$ cat src/rtl/snake_pkg.sv
// Shared encodings for the snake game sequencer and its logic datapath.
package snake_pkg;

    typedef enum logic [1:0] {
        GAME_INIT  = 2'd0,
        GAME_RUN   = 2'd1,
        GAME_STOP  = 2'd2,
        GAME_PAUSE = 2'd3
    } game_t;

    typedef enum logic [1:0] {
        DIR_UP    = 2'd0,
        DIR_DOWN  = 2'd1,
        DIR_LEFT  = 2'd2,
        DIR_RIGHT = 2'd3
    } dir_t;

    typedef enum logic [2:0] {
        EXEC_UPDATE     = 3'd0,
        EXEC_CHECK      = 3'd1,
        EXEC_INPUT      = 3'd2,
        EXEC_WAIT_LOGIC = 3'd3,
        EXEC_DISPLAY    = 3'd4
    } exec_t;

    localparam logic [3:0] BTN_UP    = 4'b0001;
    localparam logic [3:0] BTN_DOWN  = 4'b0010;
    localparam logic [3:0] BTN_LEFT  = 4'b0100;
    localparam logic [3:0] BTN_RIGHT = 4'b1000;

    // True when exactly one direction button is held.
    function automatic logic is_onehot4(input logic [3:0] v);
        return (v == BTN_UP) || (v == BTN_DOWN) || (v == BTN_LEFT) || (v == BTN_RIGHT);
    endfunction

    // Map a one-hot button pattern onto a direction code.
    function automatic dir_t btn_to_dir(input logic [3:0] v);
        dir_t d;
        case (v)
            BTN_UP:   d = DIR_UP;
            BTN_DOWN: d = DIR_DOWN;
            BTN_LEFT: d = DIR_LEFT;
            default:  d = DIR_RIGHT;
        endcase
        return d;
    endfunction

    // Bit 1 of the code selects the axis; a turn is only legal onto the other axis,
    // which rejects both reversals and repeats of the current heading.
    function automatic logic turn_allowed(input logic [1:0] cur, input logic [1:0] req);
        return cur[1] != req[1];
    endfunction

endpackage

$ cat src/rtl/snake_sequencer_dir_queue.sv
// Small FIFO holding pending direction requests between game ticks.
module dir_queue #(
    parameter int DEPTH = 2,
    parameter int WIDTH = 2
) (
    input  logic             clk,
    input  logic             rst_n,
    input  logic             push,
    input  logic             pop,
    input  logic [WIDTH-1:0] din,
    output logic [WIDTH-1:0] dout,
    output logic             full,
    output logic             empty
);

    localparam int PW = (DEPTH > 1) ? $clog2(DEPTH) : 1;
    localparam int CW = $clog2(DEPTH + 1);

    logic [WIDTH-1:0] mem_r [DEPTH];
    logic [PW-1:0]    rd_ptr_r;
    logic [PW-1:0]    wr_ptr_r;
    logic [CW-1:0]    count_r;
    logic             do_push_s;
    logic             do_pop_s;

    function automatic logic [PW-1:0] ptr_inc(input logic [PW-1:0] p);
        if (p == PW'(DEPTH - 1)) begin
            return {PW{1'b0}};
        end else begin
            return p + PW'(1);
        end
    endfunction

    assign full  = (count_r == CW'(DEPTH));
    assign empty = (count_r == {CW{1'b0}});
    assign dout  = mem_r[rd_ptr_r];

    // Guard the request pair: a push into a full queue only lands when a pop frees the slot.
    always_comb begin
        do_pop_s  = pop && !empty;
        do_push_s = push && (!full || do_pop_s);
    end

    // Storage, pointers and occupancy.
    always_ff @(posedge clk) begin
        if (!rst_n) begin
            for (int i = 0; i < DEPTH; i++) begin
                mem_r[i] <= {WIDTH{1'b0}};
            end
            rd_ptr_r <= {PW{1'b0}};
            wr_ptr_r <= {PW{1'b0}};
            count_r  <= {CW{1'b0}};
        end else begin
            if (do_push_s) begin
                mem_r[wr_ptr_r] <= din;
                wr_ptr_r        <= ptr_inc(wr_ptr_r);
            end
            if (do_pop_s) begin
                rd_ptr_r <= ptr_inc(rd_ptr_r);
            end
            case ({do_push_s, do_pop_s})
                2'b10:   count_r <= count_r + CW'(1);
                2'b01:   count_r <= count_r - CW'(1);
                default: count_r <= count_r;
            endcase
        end
    end

endmodule

$ cat src/rtl/snake_sequencer.sv
// Snake game control sequencer: input capture, game/exec FSM and LED row scan.
module snake_sequencer
    import snake_pkg::*;
#(
    parameter int ROWS          = 8,
    parameter int COLS          = 8,
    parameter int DISP_CYCLES   = 2,
    parameter int DIR_DEPTH     = 2,
    parameter int LOGIC_TIMEOUT = 255
) (
    input  logic                 clka,
    input  logic                 restart_n,
    input  logic [3:0]           dir_in,
    input  logic                 pause_in,
    input  logic                 logic_done,
    input  logic                 game_end,
    input  logic [ROWS*COLS-1:0] led_array_flat,
    output logic [1:0]           game_state,
    output logic [1:0]           direction_state,
    output logic [2:0]           exec_state,
    output logic                 logic_tick,
    output logic                 no_update,
    output logic [ROWS-1:0]      row_cathode,
    output logic [COLS-1:0]      column_anode,
    output logic                 dir_overflow
);

    localparam int RW = $clog2(ROWS);
    localparam int FW = (DISP_CYCLES > 1) ? $clog2(DISP_CYCLES) : 1;
    localparam int TW = $clog2(LOGIC_TIMEOUT + 1);

    exec_t         exec_r, exec_next_s;
    game_t         game_r, game_next_s;
    dir_t          dir_r, dir_next_s;
    dir_t          press_dir_s, head_s;
    logic [1:0]    head_raw_s;
    logic [3:0]    dir_prev_r;
    logic          pause_prev_r, pause_latch_r;
    logic          timed_out_r, timed_out_next_s;
    logic [RW-1:0] row_cnt_r, row_next_s;
    logic [FW-1:0] frame_cnt_r, frame_next_s;
    logic [TW-1:0] to_cnt_r, to_next_s;
    logic [ROWS-1:0] row_cathode_r;
    logic          logic_tick_r, no_update_r, overflow_r;
    logic          press_s, accept_s, push_s, pop_s, drop_s;
    logic          full_s, empty_s, pause_rise_s, pause_pending_s;
    logic [COLS-1:0] column_s;

    dir_queue #(
        .DEPTH (DIR_DEPTH),
        .WIDTH (2)
    ) u_dir_queue (
        .clk   (clka),
        .rst_n (restart_n),
        .push  (push_s),
        .pop   (pop_s),
        .din   (press_dir_s),
        .dout  (head_raw_s),
        .full  (full_s),
        .empty (empty_s)
    );

    assign head_s          = dir_t'(head_raw_s);
    assign game_state      = game_r;
    assign direction_state = dir_r;
    assign exec_state      = exec_r;
    assign logic_tick      = logic_tick_r;
    assign no_update       = no_update_r;
    assign row_cathode     = row_cathode_r;
    assign column_anode    = column_s;
    assign dir_overflow    = overflow_r;

    // Button edge detection and queue handshake; presses are ignored while paused or stopped.
    always_comb begin
        press_s         = is_onehot4(dir_in) && (dir_in != dir_prev_r);
        press_dir_s     = btn_to_dir(dir_in);
        pop_s           = (exec_r == EXEC_INPUT) && !empty_s;
        accept_s        = press_s && (game_r != GAME_PAUSE) && (game_r != GAME_STOP);
        push_s          = accept_s && (!full_s || pop_s);
        drop_s          = accept_s && full_s && !pop_s;
        pause_rise_s    = pause_in && !pause_prev_r;
        pause_pending_s = pause_latch_r || pause_rise_s;
    end

    // Next-state logic for the exec sequence, game state, heading and scan counters.
    always_comb begin
        exec_next_s      = exec_r;
        game_next_s      = game_r;
        dir_next_s       = dir_r;
        timed_out_next_s = timed_out_r;
        row_next_s       = {RW{1'b0}};
        frame_next_s     = {FW{1'b0}};
        to_next_s        = {TW{1'b0}};
        case (exec_r)
            EXEC_UPDATE: begin
                exec_next_s      = EXEC_CHECK;
                timed_out_next_s = 1'b0;
                case (game_r)
                    GAME_INIT: begin
                        if (!empty_s) begin
                            game_next_s = GAME_RUN;
                        end else begin
                            game_next_s = GAME_INIT;
                        end
                    end
                    GAME_RUN: begin
                        if (game_end || timed_out_r) begin
                            game_next_s = GAME_STOP;
                        end else if (pause_pending_s) begin
                            game_next_s = GAME_PAUSE;
                        end else begin
                            game_next_s = GAME_RUN;
                        end
                    end
                    GAME_PAUSE: begin
                        if (pause_pending_s) begin
                            game_next_s = GAME_RUN;
                        end else begin
                            game_next_s = GAME_PAUSE;
                        end
                    end
                    GAME_STOP: game_next_s = GAME_STOP;
                    default:   game_next_s = GAME_INIT;
                endcase
            end
            EXEC_CHECK: begin
                if ((game_r == GAME_INIT) || (game_r == GAME_PAUSE)) begin
                    exec_next_s = EXEC_DISPLAY;
                end else begin
                    exec_next_s = EXEC_INPUT;
                end
            end
            EXEC_INPUT: begin
                exec_next_s = EXEC_WAIT_LOGIC;
                if (pop_s && turn_allowed(dir_r, head_s)) begin
                    dir_next_s = head_s;
                end else begin
                    dir_next_s = dir_r;
                end
            end
            EXEC_WAIT_LOGIC: begin
                if (logic_done) begin
                    exec_next_s      = EXEC_DISPLAY;
                    timed_out_next_s = 1'b0;
                end else if (to_cnt_r == TW'(LOGIC_TIMEOUT - 1)) begin
                    exec_next_s      = EXEC_DISPLAY;
                    timed_out_next_s = 1'b1;
                end else begin
                    to_next_s = to_cnt_r + TW'(1);
                end
            end
            EXEC_DISPLAY: begin
                if (row_cnt_r == RW'(ROWS - 1)) begin
                    if (frame_cnt_r == FW'(DISP_CYCLES - 1)) begin
                        exec_next_s = EXEC_UPDATE;
                    end else begin
                        frame_next_s = frame_cnt_r + FW'(1);
                    end
                end else begin
                    row_next_s   = row_cnt_r + RW'(1);
                    frame_next_s = frame_cnt_r;
                end
            end
            default: exec_next_s = EXEC_UPDATE;
        endcase
    end

    // Column data follows the live LED image for the row being scanned this cycle.
    always_comb begin
        if (exec_r == EXEC_DISPLAY) begin
            column_s = led_array_flat[int'(row_cnt_r) * COLS +: COLS];
        end else begin
            column_s = {COLS{1'b0}};
        end
    end

    // State registers and registered outputs, cleared by the synchronous restart.
    always_ff @(posedge clka) begin
        if (!restart_n) begin
            exec_r        <= EXEC_UPDATE;
            game_r        <= GAME_INIT;
            dir_r         <= DIR_RIGHT;
            dir_prev_r    <= 4'b0000;
            pause_prev_r  <= 1'b0;
            pause_latch_r <= 1'b0;
            timed_out_r   <= 1'b0;
            row_cnt_r     <= {RW{1'b0}};
            frame_cnt_r   <= {FW{1'b0}};
            to_cnt_r      <= {TW{1'b0}};
            row_cathode_r <= {ROWS{1'b1}};
            logic_tick_r  <= 1'b0;
            no_update_r   <= 1'b0;
            overflow_r    <= 1'b0;
        end else begin
            exec_r        <= exec_next_s;
            game_r        <= game_next_s;
            dir_r         <= dir_next_s;
            dir_prev_r    <= dir_in;
            pause_prev_r  <= pause_in;
            pause_latch_r <= (exec_r == EXEC_UPDATE) ? 1'b0 : pause_pending_s;
            timed_out_r   <= timed_out_next_s;
            row_cnt_r     <= row_next_s;
            frame_cnt_r   <= frame_next_s;
            to_cnt_r      <= to_next_s;
            row_cathode_r <= (exec_next_s == EXEC_DISPLAY) ? ~(ROWS'(1) << row_next_s)
                                                           : {ROWS{1'b1}};
            logic_tick_r  <= (exec_next_s == EXEC_INPUT);
            no_update_r   <= (exec_next_s == EXEC_INPUT) && (game_next_s == GAME_STOP);
            overflow_r    <= overflow_r || drop_s;
        end
    end

endmodule
$ cat config.mk
export PLATFORM = ihp-sg13g2
export DESIGN_NAME = snake_sequencer
export DESIGN_NICKNAME = d
export VERILOG_FILES = /design/src/rtl/snake_pkg.sv /design/src/rtl/snake_sequencer_dir_queue.sv /design/src/rtl/snake_sequencer.sv
export SDC_FILE = /design/constraint.sdc
export NUM_CORES = 1
export LEC_CHECK = 0
export ABC_AREA = 0
export BUFFER_PORTS_ARGS = -buffer_cell sg13g2_buf_2
export CELL_PAD_IN_SITES_DETAIL_PLACEMENT = 2
export CELL_PAD_IN_SITES_GLOBAL_PLACEMENT = 2
export CORE_MARGIN = 30
export CORE_UTILIZATION = 25
export CTS_CLUSTER_SIZE = 6
export DETAILED_ROUTE_END_ITERATION = 6
export GPL_TIMING_DRIVEN = 0
export MAX_ROUTING_LAYER = Metal4
export PLACE_DENSITY = 0.65
export SLEW_MARGIN = 25
export SYNTH_ARGS = -nofsm -noshare
export SYNTH_HDL_FRONTEND = slang
export SYNTH_SLANG_ARGS = --single-unit
$ cat constraint.sdc
create_clock -name clka -period 0.96 [get_ports clka]
set_input_delay 0.096 -clock clka [delete_from_list [all_inputs] [get_ports clka]]
set_output_delay 0.096 -clock clka [all_outputs]
set_load 0.02 [all_outputs]
# Word-level counts from Yosys, hierarchy flattened

Memory sizes are Yosys's and may differ from the RTL's. A register that Yosys moved wholly into a read port is not among the register bits.
Cells that the tools add are included.

RAM bits: 4
Output and inout port bits: 26
Input port bits: 73
Memories: 1
Flip-flop bits (word level): 41

Muxes and demuxes: 32
Add/subtract/negate cells: 7
Reduce and logical (&&, ||, !) cells: 37
Bitwise logic cells: 3
Equal/unequal tests: 24
Shifts and indexed selects: 2

Memories:

| memory            | depth | width | rd ports | clocked after memory_dff | wr ports | line                            | source |
|---|---|---|---|---|---|---|---|
| u_dir_queue.mem_r | 2     | 2     | 1        | 1                        | 2        | snake_sequencer_dir_queue.sv:19 | `logic [WIDTH-1:0] mem_r [DEPTH];` |

Operators by type and width:

| operator                                         | number |
|---|---|
| indexed part select 64 x 7 -> 8 bit              | 1 |
| two-way mux 3 bit                                | 7 |
| one-hot mux 3 bit (5 select lines)               | 1 |
| two-way mux 1 bit                                | 14 |
| logical AND 1 bit                                | 12 |
| == test 2 bit (second input constant)            | 5 |
| two-way mux 2 bit                                | 5 |
| == test 3 x 2 -> 1 bit (second input constant)   | 3 |
| == test 3 bit (second input constant)            | 3 |
| logical OR 1 bit                                 | 9 |
| adder 8 x 1 -> 8 bit (second input constant)     | 1 |
| == test 8 bit (second input constant)            | 1 |
| two-way mux 8 bit                                | 1 |
| NOT 8 bit                                        | 1 |
| one-hot mux 2 bit (4 select lines)               | 1 |
| AND reduction 2 bit                              | 4 |
| left shift 1 x 3 -> 8 bit (first input constant) | 1 |
| one-hot mux 2 bit (3 select lines)               | 1 |
| == test 2 x 1 -> 1 bit (second input constant)   | 2 |
| == test 4 x 1 -> 1 bit (second input constant)   | 1 |
| == test 4 x 2 -> 1 bit (second input constant)   | 1 |
| == test 4 x 3 -> 1 bit (second input constant)   | 1 |
| == test 4 bit (second input constant)            | 1 |
| logical NOT 1 bit                                | 4 |
| 17 further kinds                                 | 24 |

# Depth between registers and ports, before layout

Gate-level depths: netlist of the first run.

Depth in word-level cells: 14
Mapped depth: 6
Depth with buffers taken out: 5

# Cells and area by module

From an unflattened synthesis of the first run, not the netlist that was laid out.

Cell total of the unflattened synthesis: 266
Area total of the unflattened synthesis: 4889.7 µm²

By module, submodules not included:

| module          | cells an instance | instances | area an instance (µm²) | seq. area each (µm²) |
|---|---|---|---|---|
| snake_sequencer | 216               | 1         | 4006.1                 | 1812.6 |
| dir_queue       | 50                | 1         | 883.6                  | 440.9 |

# Least setup slack after synthesis of the first run

OpenSTA, ideal clock, no wires.

Path kind: register to register
Start point: reg exec_r[2] (netlist: exec_state[2])
End point: mem u_dir_queue.mem_r[0][1]
Required time: 838 ps
Setup time: 122 ps
Stages on the path, launching flop included: 6
Arrival: 921 ps
Setup slack: -83 ps
Path through: dfrbpq_1 -> nor2_1 -> and2_1 -> nor3_1 -> or3_2 -> mux2_1

RTL lines:

| element                  | line                            | source |
|---|---|---|
| start: declaration       | snake_sequencer.sv:32           | `exec_t exec_r, exec_next_s;` |
| start signal: assignment | snake_sequencer.sv:195          | `exec_r <= exec_next_s;` |
| end: declaration         | snake_sequencer_dir_queue.sv:19 |  |

# Final worst setup path of the first run

Start point: reg row_cnt_r[0]
End point: out column_anode[0]

Word-level cells in the longest chain between the ends: 2

RTL lines:

| element                             | line                   | source |
|---|---|---|
| start: declaration                  | snake_sequencer.sv:40  | `logic [RW-1:0] row_cnt_r, row_next_s;` |
| start signal: assignment            | snake_sequencer.sv:187 | `row_cnt_r <= {RW{1'b0}};` |
| start signal: assignment            | snake_sequencer.sv:202 | `row_cnt_r <= row_next_s;` |
| indexed part select 64 x 7 -> 8 bit | snake_sequencer.sv:171 | `column_s = led_array_flat[int'(row_cnt_r) * COLS +: COLS];` |
| two-way mux 8 bit                   | snake_sequencer.sv:170 | `if (exec_r == EXEC_DISPLAY) begin` |
| end: declaration                    | snake_sequencer.sv:24  | `output logic [COLS-1:0] column_anode,` |

No other way between the ends.

==> impl_metrics.ini, run 1 <==
[cells_and_area]
diodes = 0
fillers = 1295
syn_to_final_growth_pct = 44.77
drive_above_1_share_pct = 36.59
nets = 519

[die]
die_area_sq_mm = 0.03888
die_x_um = 197.2
start_util_pct = 25.27
fp.coreArea_sq_mm = 0.01862
rows = 36
pin_count = 99
nWellTaps = 0
die_h_um = 197.2

[worst_setup_path]
crit_type = flip-flop to output port
crit_fanout = 8
max_stage_delay_ns = 0.22
end_kind = output port
crit_slowest_cell = dfrbpq_2
arrival_ns = 1.10
cp_top_family = buffers and inverters
cp_num_buf_inv = 3
required_ns = 0.86
cp_cell_sequence = buf_8 -> buf_16 -> mux4_1 -> nand2_1 -> a21oi_1 -> buf_2
worstSetupStartpoint = row_cnt_r[0]
critPathLaunchType = flip-flop
reg2reg_from = exec_state[0]

[sta]
clock.fmax_ghz = 0.8389
clock_skew_ns = 0.01118
slew_headroom_pct = 89.60
finalSetupViolCount = 32
finalWorstSetupSlack_ns = -0.2320
drv_slew = 0
finalCritPeriodShare_pct = 124.2
rsz0062_at_grt = true
tightest_slew_ns = 0.2608
fin_setup_tns_ns = -3.095
timing_hold_violations_final = 0
post-route-min-period_ns = 1.192
drv_fanout = 0

[job]
drv_cap = 0

[routing]
finalWirelength_mm = 14.00
metal2Wirelength_mm = 7.091
routed-via-count = 2310
viasPerCell = 5.122
first_iter_violations = 56
drtPass1Iterations = 4
wire_per_inst_um = 31.04
postRouteAntennaNets = 0
metal3_wirelength_mm = 6.817
remaining_drc_errors = 0
route.metal4.wl_um = 89

[grt]
grt_overflow = 0
antenna_found_initial = 0
grt_start_max_net_pins = 9
grt_pass1_vias = 2595
grt_pass1_wl_mm = 19.71
grtUsageTotal_pct = 6.470

[synth]
netlist_instances = 256
synth_area_leader_cell = dfrbpq_1
avgSynthCellArea_sq_um = 18.38
synth_seq_cells = 46
synth_area_leaders = dfrbpq_1 (48%), mux4_1 (13%), nor2_1 (4.6%), xor2_1 (4.3%), nand2_1 (3.4%)
synth.distinct_cells = 30
yosysTopAreaCellShare_pct = 47.90
synth_seq_area_share_pct = 47.90
ys_top_cells_by_count = dfrbpq_1 (46), nor2_1 (30), nand2_1 (22)
yosysWarnings = 1
synth_most_common_cell = dfrbpq_1
ys_dominant_reg_cell = dfrbpq_1
synth_area_sq_mm = 0.004705

[min_path]
min_path_type = input port to flip-flop
min_from = dir_in[3]

[clock_network]
worstSkewPairLatency_ns = 0.25
clk_pin_slew_ns = 0.05
clock_sinks = 46
root_buffer = buf_4
cts_htree_levels = 3
clk_path_buf_depth = 2
cts_tree = built
cts_made_buffers = 9

[pwr]
power.leakage_nw = 758.3
total_power_mw = 4.318
p_per_area_mw_per_mm2 = 634.0
vdd_drop_max_v = 0.01080

[placed_design]
gp_congestion = 0.7750
portBuffers = 98
hpwl_mm = 11.28

[outcome]
violations = setup timing
status = finished with violations
-- cells in the final DEF, fill, tap and decap left out, drive strengths merged --
| cell | netlist | layout |
|---|---|---|
| nand4 | 4 | 4 |
| inv | 7 | 9 |
| and3 | 1 | 1 |
| mux2 | 5 | 5 |
| tiehi | 1 | 46 |
| nand3 | 11 | 11 |
| a221oi | 1 | 1 |
| o21ai | 12 | 12 |
| nand3b | 5 | 5 |
| a22oi | 2 | 2 |
| nand2b | 12 | 12 |
| a21oi | 17 | 17 |
| or4 | 1 | 1 |
| dlygate4sd3 | 0 | 1 |
| mux4 | 16 | 16 |
| xor2 | 14 | 14 |
| nor2b | 5 | 5 |
| nor3 | 9 | 9 |
| nand2 | 22 | 22 |
| or3 | 2 | 2 |
| nor2 | 30 | 30 |
| dfrbpq | 46 | 46 |
| nor4 | 1 | 1 |
| xnor2 | 6 | 6 |
| or2 | 1 | 1 |
| and2 | 12 | 12 |
| buf | 13 | 160 |
-- final timing paths --
kind,to,slack (ns),cells after the start
max reg2reg,to_cnt_r[4],-0.10,6
min,dir_prev_r[3],0.05,2
max,column_anode[0],-0.23,6
min reg2reg,dir_overflow,0.29,2
-- flip-flops by register name, indices dropped and copies added, names as in the netlist, named ones only --
signal,count
u_dir_queue.wr_ptr_r,1
no_update,1
exec_state,3
u_dir_queue.rd_ptr_r,1
to_cnt_r,8
dir_prev_r,4
timed_out_r,1
direction_state,2
game_state,2
u_dir_queue.count_r,2
dir_overflow,1
pause_latch_r,1
u_dir_queue.mem_r,4
pause_prev_r,1
row_cathode,8
row_cnt_r,3
logic_tick,1
frame_cnt_r,1
-- power breakdown --
group	internal (mW)	total [mW]	switching [mW]
clock	0.409	0.875	0.465
combinational	0.418	0.766	0.348
sequential	2.63	2.68	0.0480
total	3.46	4.32	0.861
-- layer usage --
| metal | global-route usage, % | vias up | share of wire (%) |
|---|---|---|---|
| Metal1 | - | 1285 | - |
| Metal2 | 10.62 | 1010 | 51 |
| Metal3 | 8.273 | 15 | 49 |
| Metal4 | 0 | 0 | 0.64 |
| Metal5 | - | - | 0 |
-- logic make-up after synthesis --
| kind of cell | synth area share [%] |
|---|---|
| AO/OA/AOI/OAI | 6.362 |
| XOR/XNOR | 6.171 |
| buffers and inverters | 3.047 |
| flip-flops | 47.90 |
| multiplexers | 14.89 |
| other | 0.1543 |
| AND/OR/NAND/NOR | 21.48 |
-- final cells by class --
cell class | count | area (sq um) | area share [%]
Tie cell | 46 | 333.8 | 4.901
Clock buffer | 14 | 166.9 | 2.451
Timing Repair Buffer | 137 | 1470 | 21.58
Sequential cell | 46 | 2264 | 33.24
Multi-Input combinational cell | 189 | 2415 | 35.46
Clock inverter | 2 | 10.89 | 0.1598
Inverter | 7 | 38.10 | 0.5594
Buffer | 10 | 112.5 | 1.652
-- through the flow --
stage | setup WS [ns] | std cells | util [%] | hold WS, ns | cell area (sq um)
CTS | -0.2960 | 438 | 35.19 | 0.001736 | 6552
detailed placement | -0.4691 | 411 | 32.46 | 0.2641 | 6042
floorplan | -0.005754 | 301 | - | 0.1873 | 5066
global route | -0.3229 | 451 | 36.59 | 0.02615 | 6811
global placement | -0.1931 | 399 | 31.99 | 0.2612 | 5955
finish | -0.2320 | 451 | 36.59 | 0.04893 | 6811
-- repair_timing --
action	4_1_cts	5_1_grt
endpoints found under the hold margin	0	1
setup buffers	12	17
endpoints found under the setup margin	46	40
gates resized for setup	42	33
pin swaps	16	17
hold buffers	0	1
Note: power is estimated with default switching activity, not from simulation.
==> run 2, diff against run 1 <==
--- a/config.mk
+++ b/config.mk
@@ -13,9 +13,11 @@
 export CORE_UTILIZATION = 25
 export CTS_CLUSTER_SIZE = 6
 export DETAILED_ROUTE_END_ITERATION = 6
+export GPL_ROUTABILITY_DRIVEN = 0
 export GPL_TIMING_DRIVEN = 0
 export MAX_ROUTING_LAYER = Metal4
 export PLACE_DENSITY = 0.65
+export REMOVE_ABC_BUFFERS = 1
 export SLEW_MARGIN = 25
 export SYNTH_ARGS = -nofsm -noshare
 export SYNTH_HDL_FRONTEND = slang
==> run 2 against run 1 <==
Maximum frequency increased by 2.5%; routed wire length decreased by 2.5%; sequential share of layout area decreased by 0.079 points; combinational power increased by 3.1%; final cell count decreased by 1.6%; die area unchanged; the flow still finishes with violations (setup timing); core utilization increased by 0.20 points.
==> impl_metrics.ini, run 2 (synthesized netlist as in run 1, its figures left out) <==
[outcome]
status = finished with violations
violations = setup timing

[grt]
grt_pass1_wl_mm = 19.58
grt_pass1_vias = 2642
grtUsageTotal_pct = 6.380
grt_overflow = 0
antenna_found_initial = 0
grt_start_max_net_pins = 9

[routing]
first_iter_violations = 94
remaining_drc_errors = 0
drtPass1Iterations = 4
viasPerCell = 5.162
routed-via-count = 2292
finalWirelength_mm = 13.65
wire_per_inst_um = 30.74
postRouteAntennaNets = 0

[pwr]
switchingPower_uw = 841.1
switching_share_pct = 19.75
total_power_mw = 4.258
vdd_drop_max_v = 0.005041
power.leakage_nw = 763.2
comb_power_share_pct = 18.5
p_per_area_mw_per_mm2 = 621.7
p_clk_share_pct = 18.5
sequentialPowerShare_pct = 62.9
p_int_mw = 3.416

[cells_and_area]
nets = 517
layout_common_cells = buf_2 (100), tiehi (46), dfrbpq_1 (36)
diodes = 0
multi_input_area_sq_mm = 0.002489
drive_above_1_share_pct = 41.22
final_cell_area_sq_mm = 0.006849
layout_commonest_cell = buf_2
syn_to_final_growth_pct = 45.58
seqCellArea_sq_mm = 0.002272
fillers = 1274

[sta]
clock.fmax_ghz = 0.8602
finalWorstSetupSlack_ns = -0.2026
clock_skew_ns = 0.007847
finalSetupViolCount = 17
post-route-min-period_ns = 1.163
slew_headroom_pct = 92.66
finalCritPeriodShare_pct = 121.1
drv_slew = 0
drv_fanout = 0
tightest_slew_ns = 0.1841
timing_hold_violations_final = 0
rsz0062_at_grt = true

[die]
rows = 36
die_h_um = 197.2
pin_count = 99
start_util_pct = 25.27
die_area_sq_mm = 0.03888
fp.coreArea_sq_mm = 0.01862
nWellTaps = 0
die_x_um = 197.2

[job]
drv_cap = 0

[worst_setup_path]
critPathLaunchType = flip-flop
crit_type = flip-flop to output port
arrival_ns = 1.07
regToRegEndpoint = u_dir_queue.mem_r[1][0]
critPathCapture = column_anode[7]
worstSetupStartpoint = row_cnt_r[0]
crit_fanout = 8
reg2reg_from = dir_prev_r[0]
end_kind = output port
rrSetupSlack_ns = -0.12
required_ns = 0.86
worstRegToRegCells = 6

[placed_design]
place_ws_ns = -0.4297
hpwl_mm = 10.95
portBuffers = 98
detailed_place.area_sq_mm = 0.005968

[min_path]
min_path_type = input port to flip-flop
whs_path_depth = 2

[clock_network]
clk_path_buf_depth = 2
cts_made_buffers = 9
clk_pin_slew_ns = 0.05
clock_sinks = 46
worstSkewPairLatency_ns = 0.24
root_buffer = buf_4
cts_htree_levels = 3
cts_tree = built
## run 2: worst min path at each step
stage                                    end  slack [ns]       from
after detailed placement        pause_prev_r        0.27   pause_in
after global routing           dir_prev_r[3]        0.03  dir_in[3]
after floorplan           direction_state[1]        0.16  restart_n
final                          dir_prev_r[3]        0.05  dir_in[3]
after CTS                       pause_prev_r        0.01   pause_in
after global placement          pause_prev_r        0.26   pause_in
## run 2: cell type report
cell class                 instances  share of cell area [%]
inverter                           7                  0.5563
clock buffer                       9                   1.907
sequential                        46                   33.17
multi-input combinational        189                   36.34
clock inverter                     2                  0.1589
tie                               46                   4.874
timing repair buffer             145                   22.99
## run 2: worst max-delay path, stage by stage (launching register included)
cell	delay, ns
dfrbpq_2	0.27
buf_16	0.12
mux4_1	0.24
nand2_2	0.05
a21oi_2	0.07
buf_8	0.09
## run 2: power by group through the flow
stage | logic (mW) | registers, mW | clock network (mW)
2_1_floorplan | 0.319 | 2.73 | 0
3_3_place_gp | 0.560 | 2.73 | 0
3_5_place_dp | 0.612 | 2.70 | 0
4_1_cts | 0.674 | 2.68 | 0.834
5_1_grt | 0.859 | 2.68 | 0.914
6_report | 0.790 | 2.68 | 0.789
## run 2: what timing repair did
action | in CTS | in global routing
resized for setup | 43 | 57
hold endpoints to repair | 0 | 1
pin swaps | 6 | 34
hold buffers | 0 | 1
setup endpoints to repair | 46 | 37
setup buffers | 16 | 14
## run 2: layer usage
metal   wire (um)  global-route usage (%)
Metal5          0                       -
Metal2       6961                   10.34
Metal4         27                       0
Metal3       6662                   8.264
## run 2: stage by stage
stage / setup TNS [ns] / utilization [%] / hold slack [ns] / std cells
floorplan: -5.284 / - / 0.1614 / 288
finish: -2.220 / 36.79 / 0.05469 / 444
global route: -3.908 / 36.79 / 0.03270 / 444
CTS: -2.153 / 34.44 / 0.009567 / 431
detailed placement: -11.19 / 32.06 / 0.2659 / 407
global placement: -13.64 / 31.24 / 0.2606 / 386
==> run 3, diff against run 2 <==
--- a/config.mk
+++ b/config.mk
@@ -16,7 +16,7 @@
 export GPL_ROUTABILITY_DRIVEN = 0
 export GPL_TIMING_DRIVEN = 0
 export MAX_ROUTING_LAYER = Metal4
-export PLACE_DENSITY = 0.65
+export PLACE_DENSITY = 0.63
 export REMOVE_ABC_BUFFERS = 1
 export SLEW_MARGIN = 25
 export SYNTH_ARGS = -nofsm -noshare
==> constraint.sdc (replaced) <==
create_clock -name clka -period 1.45 [get_ports clka]
set_input_delay 0.145 -clock clka [delete_from_list [all_inputs] [get_ports clka]]
set_output_delay 0.145 -clock clka [all_outputs]
set_load 0.02 [all_outputs]
==> run 3 against run 2 <==
The flow now finishes without violations; routed wire length down 8.4%; final cell count fell by 6.1%; global-route usage fell by 0.28 points; clock skew shrank 0.0040 ns; worst hold slack better by 0.019 ns; worst setup slack better by 0.35 ns; final area decreased by 10%; non-clock buffer count shrank 27; first-iteration DRC count is 45% lower; register-to-register slack improved by 0.39 ns; combinational power shrank 49%; critical path depth rose by 1; largest power group unchanged.
==> impl_metrics.ini, run 3 (synthesized netlist as in run 1, its figures left out) <==
[worst_setup_path]
arrival_ns = 1.16
cp_cell_sequence = buf_1 -> buf_1 -> mux4_1 -> nand2b_1 -> a21oi_1 -> buf_2
crit_type = flip-flop to output port
crit_path_frequent_cell = buf_1
cp_num_buf_inv = 3
crit_fanout = 6
regToRegEndpoint = to_cnt_r[2]
end_kind = output port
reg2reg_from = exec_state[0]
critPathLaunchType = flip-flop
max_stage_delay_ns = 0.19
rrSetupSlack_ns = 0.27
worstRegToRegCells = 5
cp_top_family = buffers and inverters
required_ns = 1.31
crit_slowest_cell = buf_1

[clock_network]
cts_tree = built
root_buffer = buf_4
worstSkewPairLatency_ns = 0.24
clock_sinks = 46
postCtsSetupRepairBufs = 0
clk_path_buf_depth = 2
cts_htree_levels = 3
clk_pin_slew_ns = 0.05
hold_buffers = 0
cts_made_buffers = 9

[sta]
slew_headroom_pct = 87.36
hold_ws_ns = 0.07412
rsz0062_at_grt = false
clock_skew_ns = 0.003837
finalCritPeriodShare_pct = 90.02
timing_hold_violations_final = 0
post-route-min-period_ns = 1.305
clock.fmax_ghz = 0.7661
tightest_slew_ns = 0.3170
drv_slew = 0
drv_fanout = 0
finalSetupViolCount = 0
fin_setup_tns_ns = 0

[die]
start_util_pct = 25.27
pin_count = 99
fp.coreArea_sq_mm = 0.01862
die_h_um = 197.2
die_area_sq_mm = 0.03888
die_x_um = 197.2
nWellTaps = 0
rows = 36

[routing]
metal2Wirelength_mm = 5.950
drtPass1Iterations = 2
routed-via-count = 2123
wire_per_inst_um = 29.99
route.metal4.wl_um = 33
finalWirelength_mm = 12.51
first_iter_violations = 52
postRouteAntennaNets = 0
metal3_wirelength_mm = 6.520
viasPerCell = 5.091
remaining_drc_errors = 0

[cells_and_area]
layout_commonest_cell = buf_2
instances_no_fill = 417
fillers = 1318
fin_util_pct = 33.04
diodes = 0
seqCellArea_sq_mm = 0.002255
nets = 490
multi_input_area_sq_mm = 0.002308
drive_above_1_share_pct = 28.30
layout_common_cells = buf_2 (102), tiehi (46), dfrbpq_1 (45)
syn_to_final_growth_pct = 30.74

[placed_design]
hpwl_mm = 10.79
portBuffers = 98
dp_cells = 407

[pwr]
switching_share_pct = 18.64
comb_power_share_pct = 15.0
p_int_mw = 2.179
vdd_drop_max_v = 0.005241
p_per_area_mw_per_mm2 = 435.5
power.leakage_nw = 787.4
total_power_mw = 2.679
sequentialPowerShare_pct = 66.1
p_clk_share_pct = 19.0
switchingPower_uw = 499.2

[grt]
grt_pass1_wl_mm = 18.60
antenna_found_initial = 0
grtUsageTotal_pct = 6.100
grt_overflow = 0
grt_pass1_vias = 2521
grt_start_max_net_pins = 9

[min_path]
hold-path-endpoint = pause_prev_r
min_from = pause_in
min_path_type = input port to flip-flop
whs_path_depth = 2

[job]
drv_cap = 0

[outcome]
status = finished, final reports clean
==> run 3: through the flow <==
step | worst slack [ns] | cell area, sq um
global route | 0.006451 | 6151
floorplan | 0.09847 | 4926
finish | 0.1447 | 6151
global placement | -0.2005 | 5815
detailed placement | 0.03359 | 5968
CTS | 0.02235 | 6136
==> run 3: power groups by stage <==
| stage | Sequential, mW | Clock, mW | Combinational (mW) |
|---|---|---|---|
| final | 1.77 | 0.508 | 0.401 |
| after detailed placement | 1.79 | 0 | 0.404 |
| after global routing | 1.77 | 0.586 | 0.443 |
| after global placement | 1.81 | 0 | 0.371 |
| after floorplan | 1.81 | 0 | 0.212 |
| after CTS | 1.77 | 0.542 | 0.408 |
==> run 3: worst max path at each step <==
stage / from / to / cells after the start
6_report: row_cnt_r[1] / column_anode[4] / 6
5_1_grt: row_cnt_r[1] / column_anode[4] / 6
4_1_cts: row_cnt_r[1] / column_anode[1] / 6
3_5_place_dp: row_cnt_r[0] / column_anode[2] / 6
3_3_place_gp: row_cnt_r[0] / column_anode[6] / 4
2_1_floorplan: row_cnt_r[0] / column_anode[0] / 3
==> run 3: timing repair <==
action                                  4_1_cts  5_1_grt
endpoints found under the setup margin        8        8
pin swaps                                     0        0
gates resized for setup                       7        6
endpoints found under the hold margin         0        0
==> run 3: metal layers <==
metal / GRT usage [%] / share of wire (%) / up-vias
Metal1: - / - / 1222
Metal2: 9.429 / 48 / 895
Metal3: 8.255 / 52 / 6
Metal4: 0 / 0.26 / 0
Metal5: - / 0 / -
==> run 3: worst register-to-register path, stage delays in order (launching register included) <==
cell,delay [ns]
dfrbpq_1,0.26
nor2b_1,0.19
and2_1,0.15
nand3_1,0.17
buf_1,0.21
nor2_1,0.09
==> run 3: area by class of cell <==
cell class              instances  area share (%)
clock inverters                 2          0.1770
clock buffers                   9           2.124
inverters                       7          0.6195
multi-input cells             189           37.52
flip-flops and latches         46           36.67
repair buffers                118           17.46
tie cells                      46           5.428
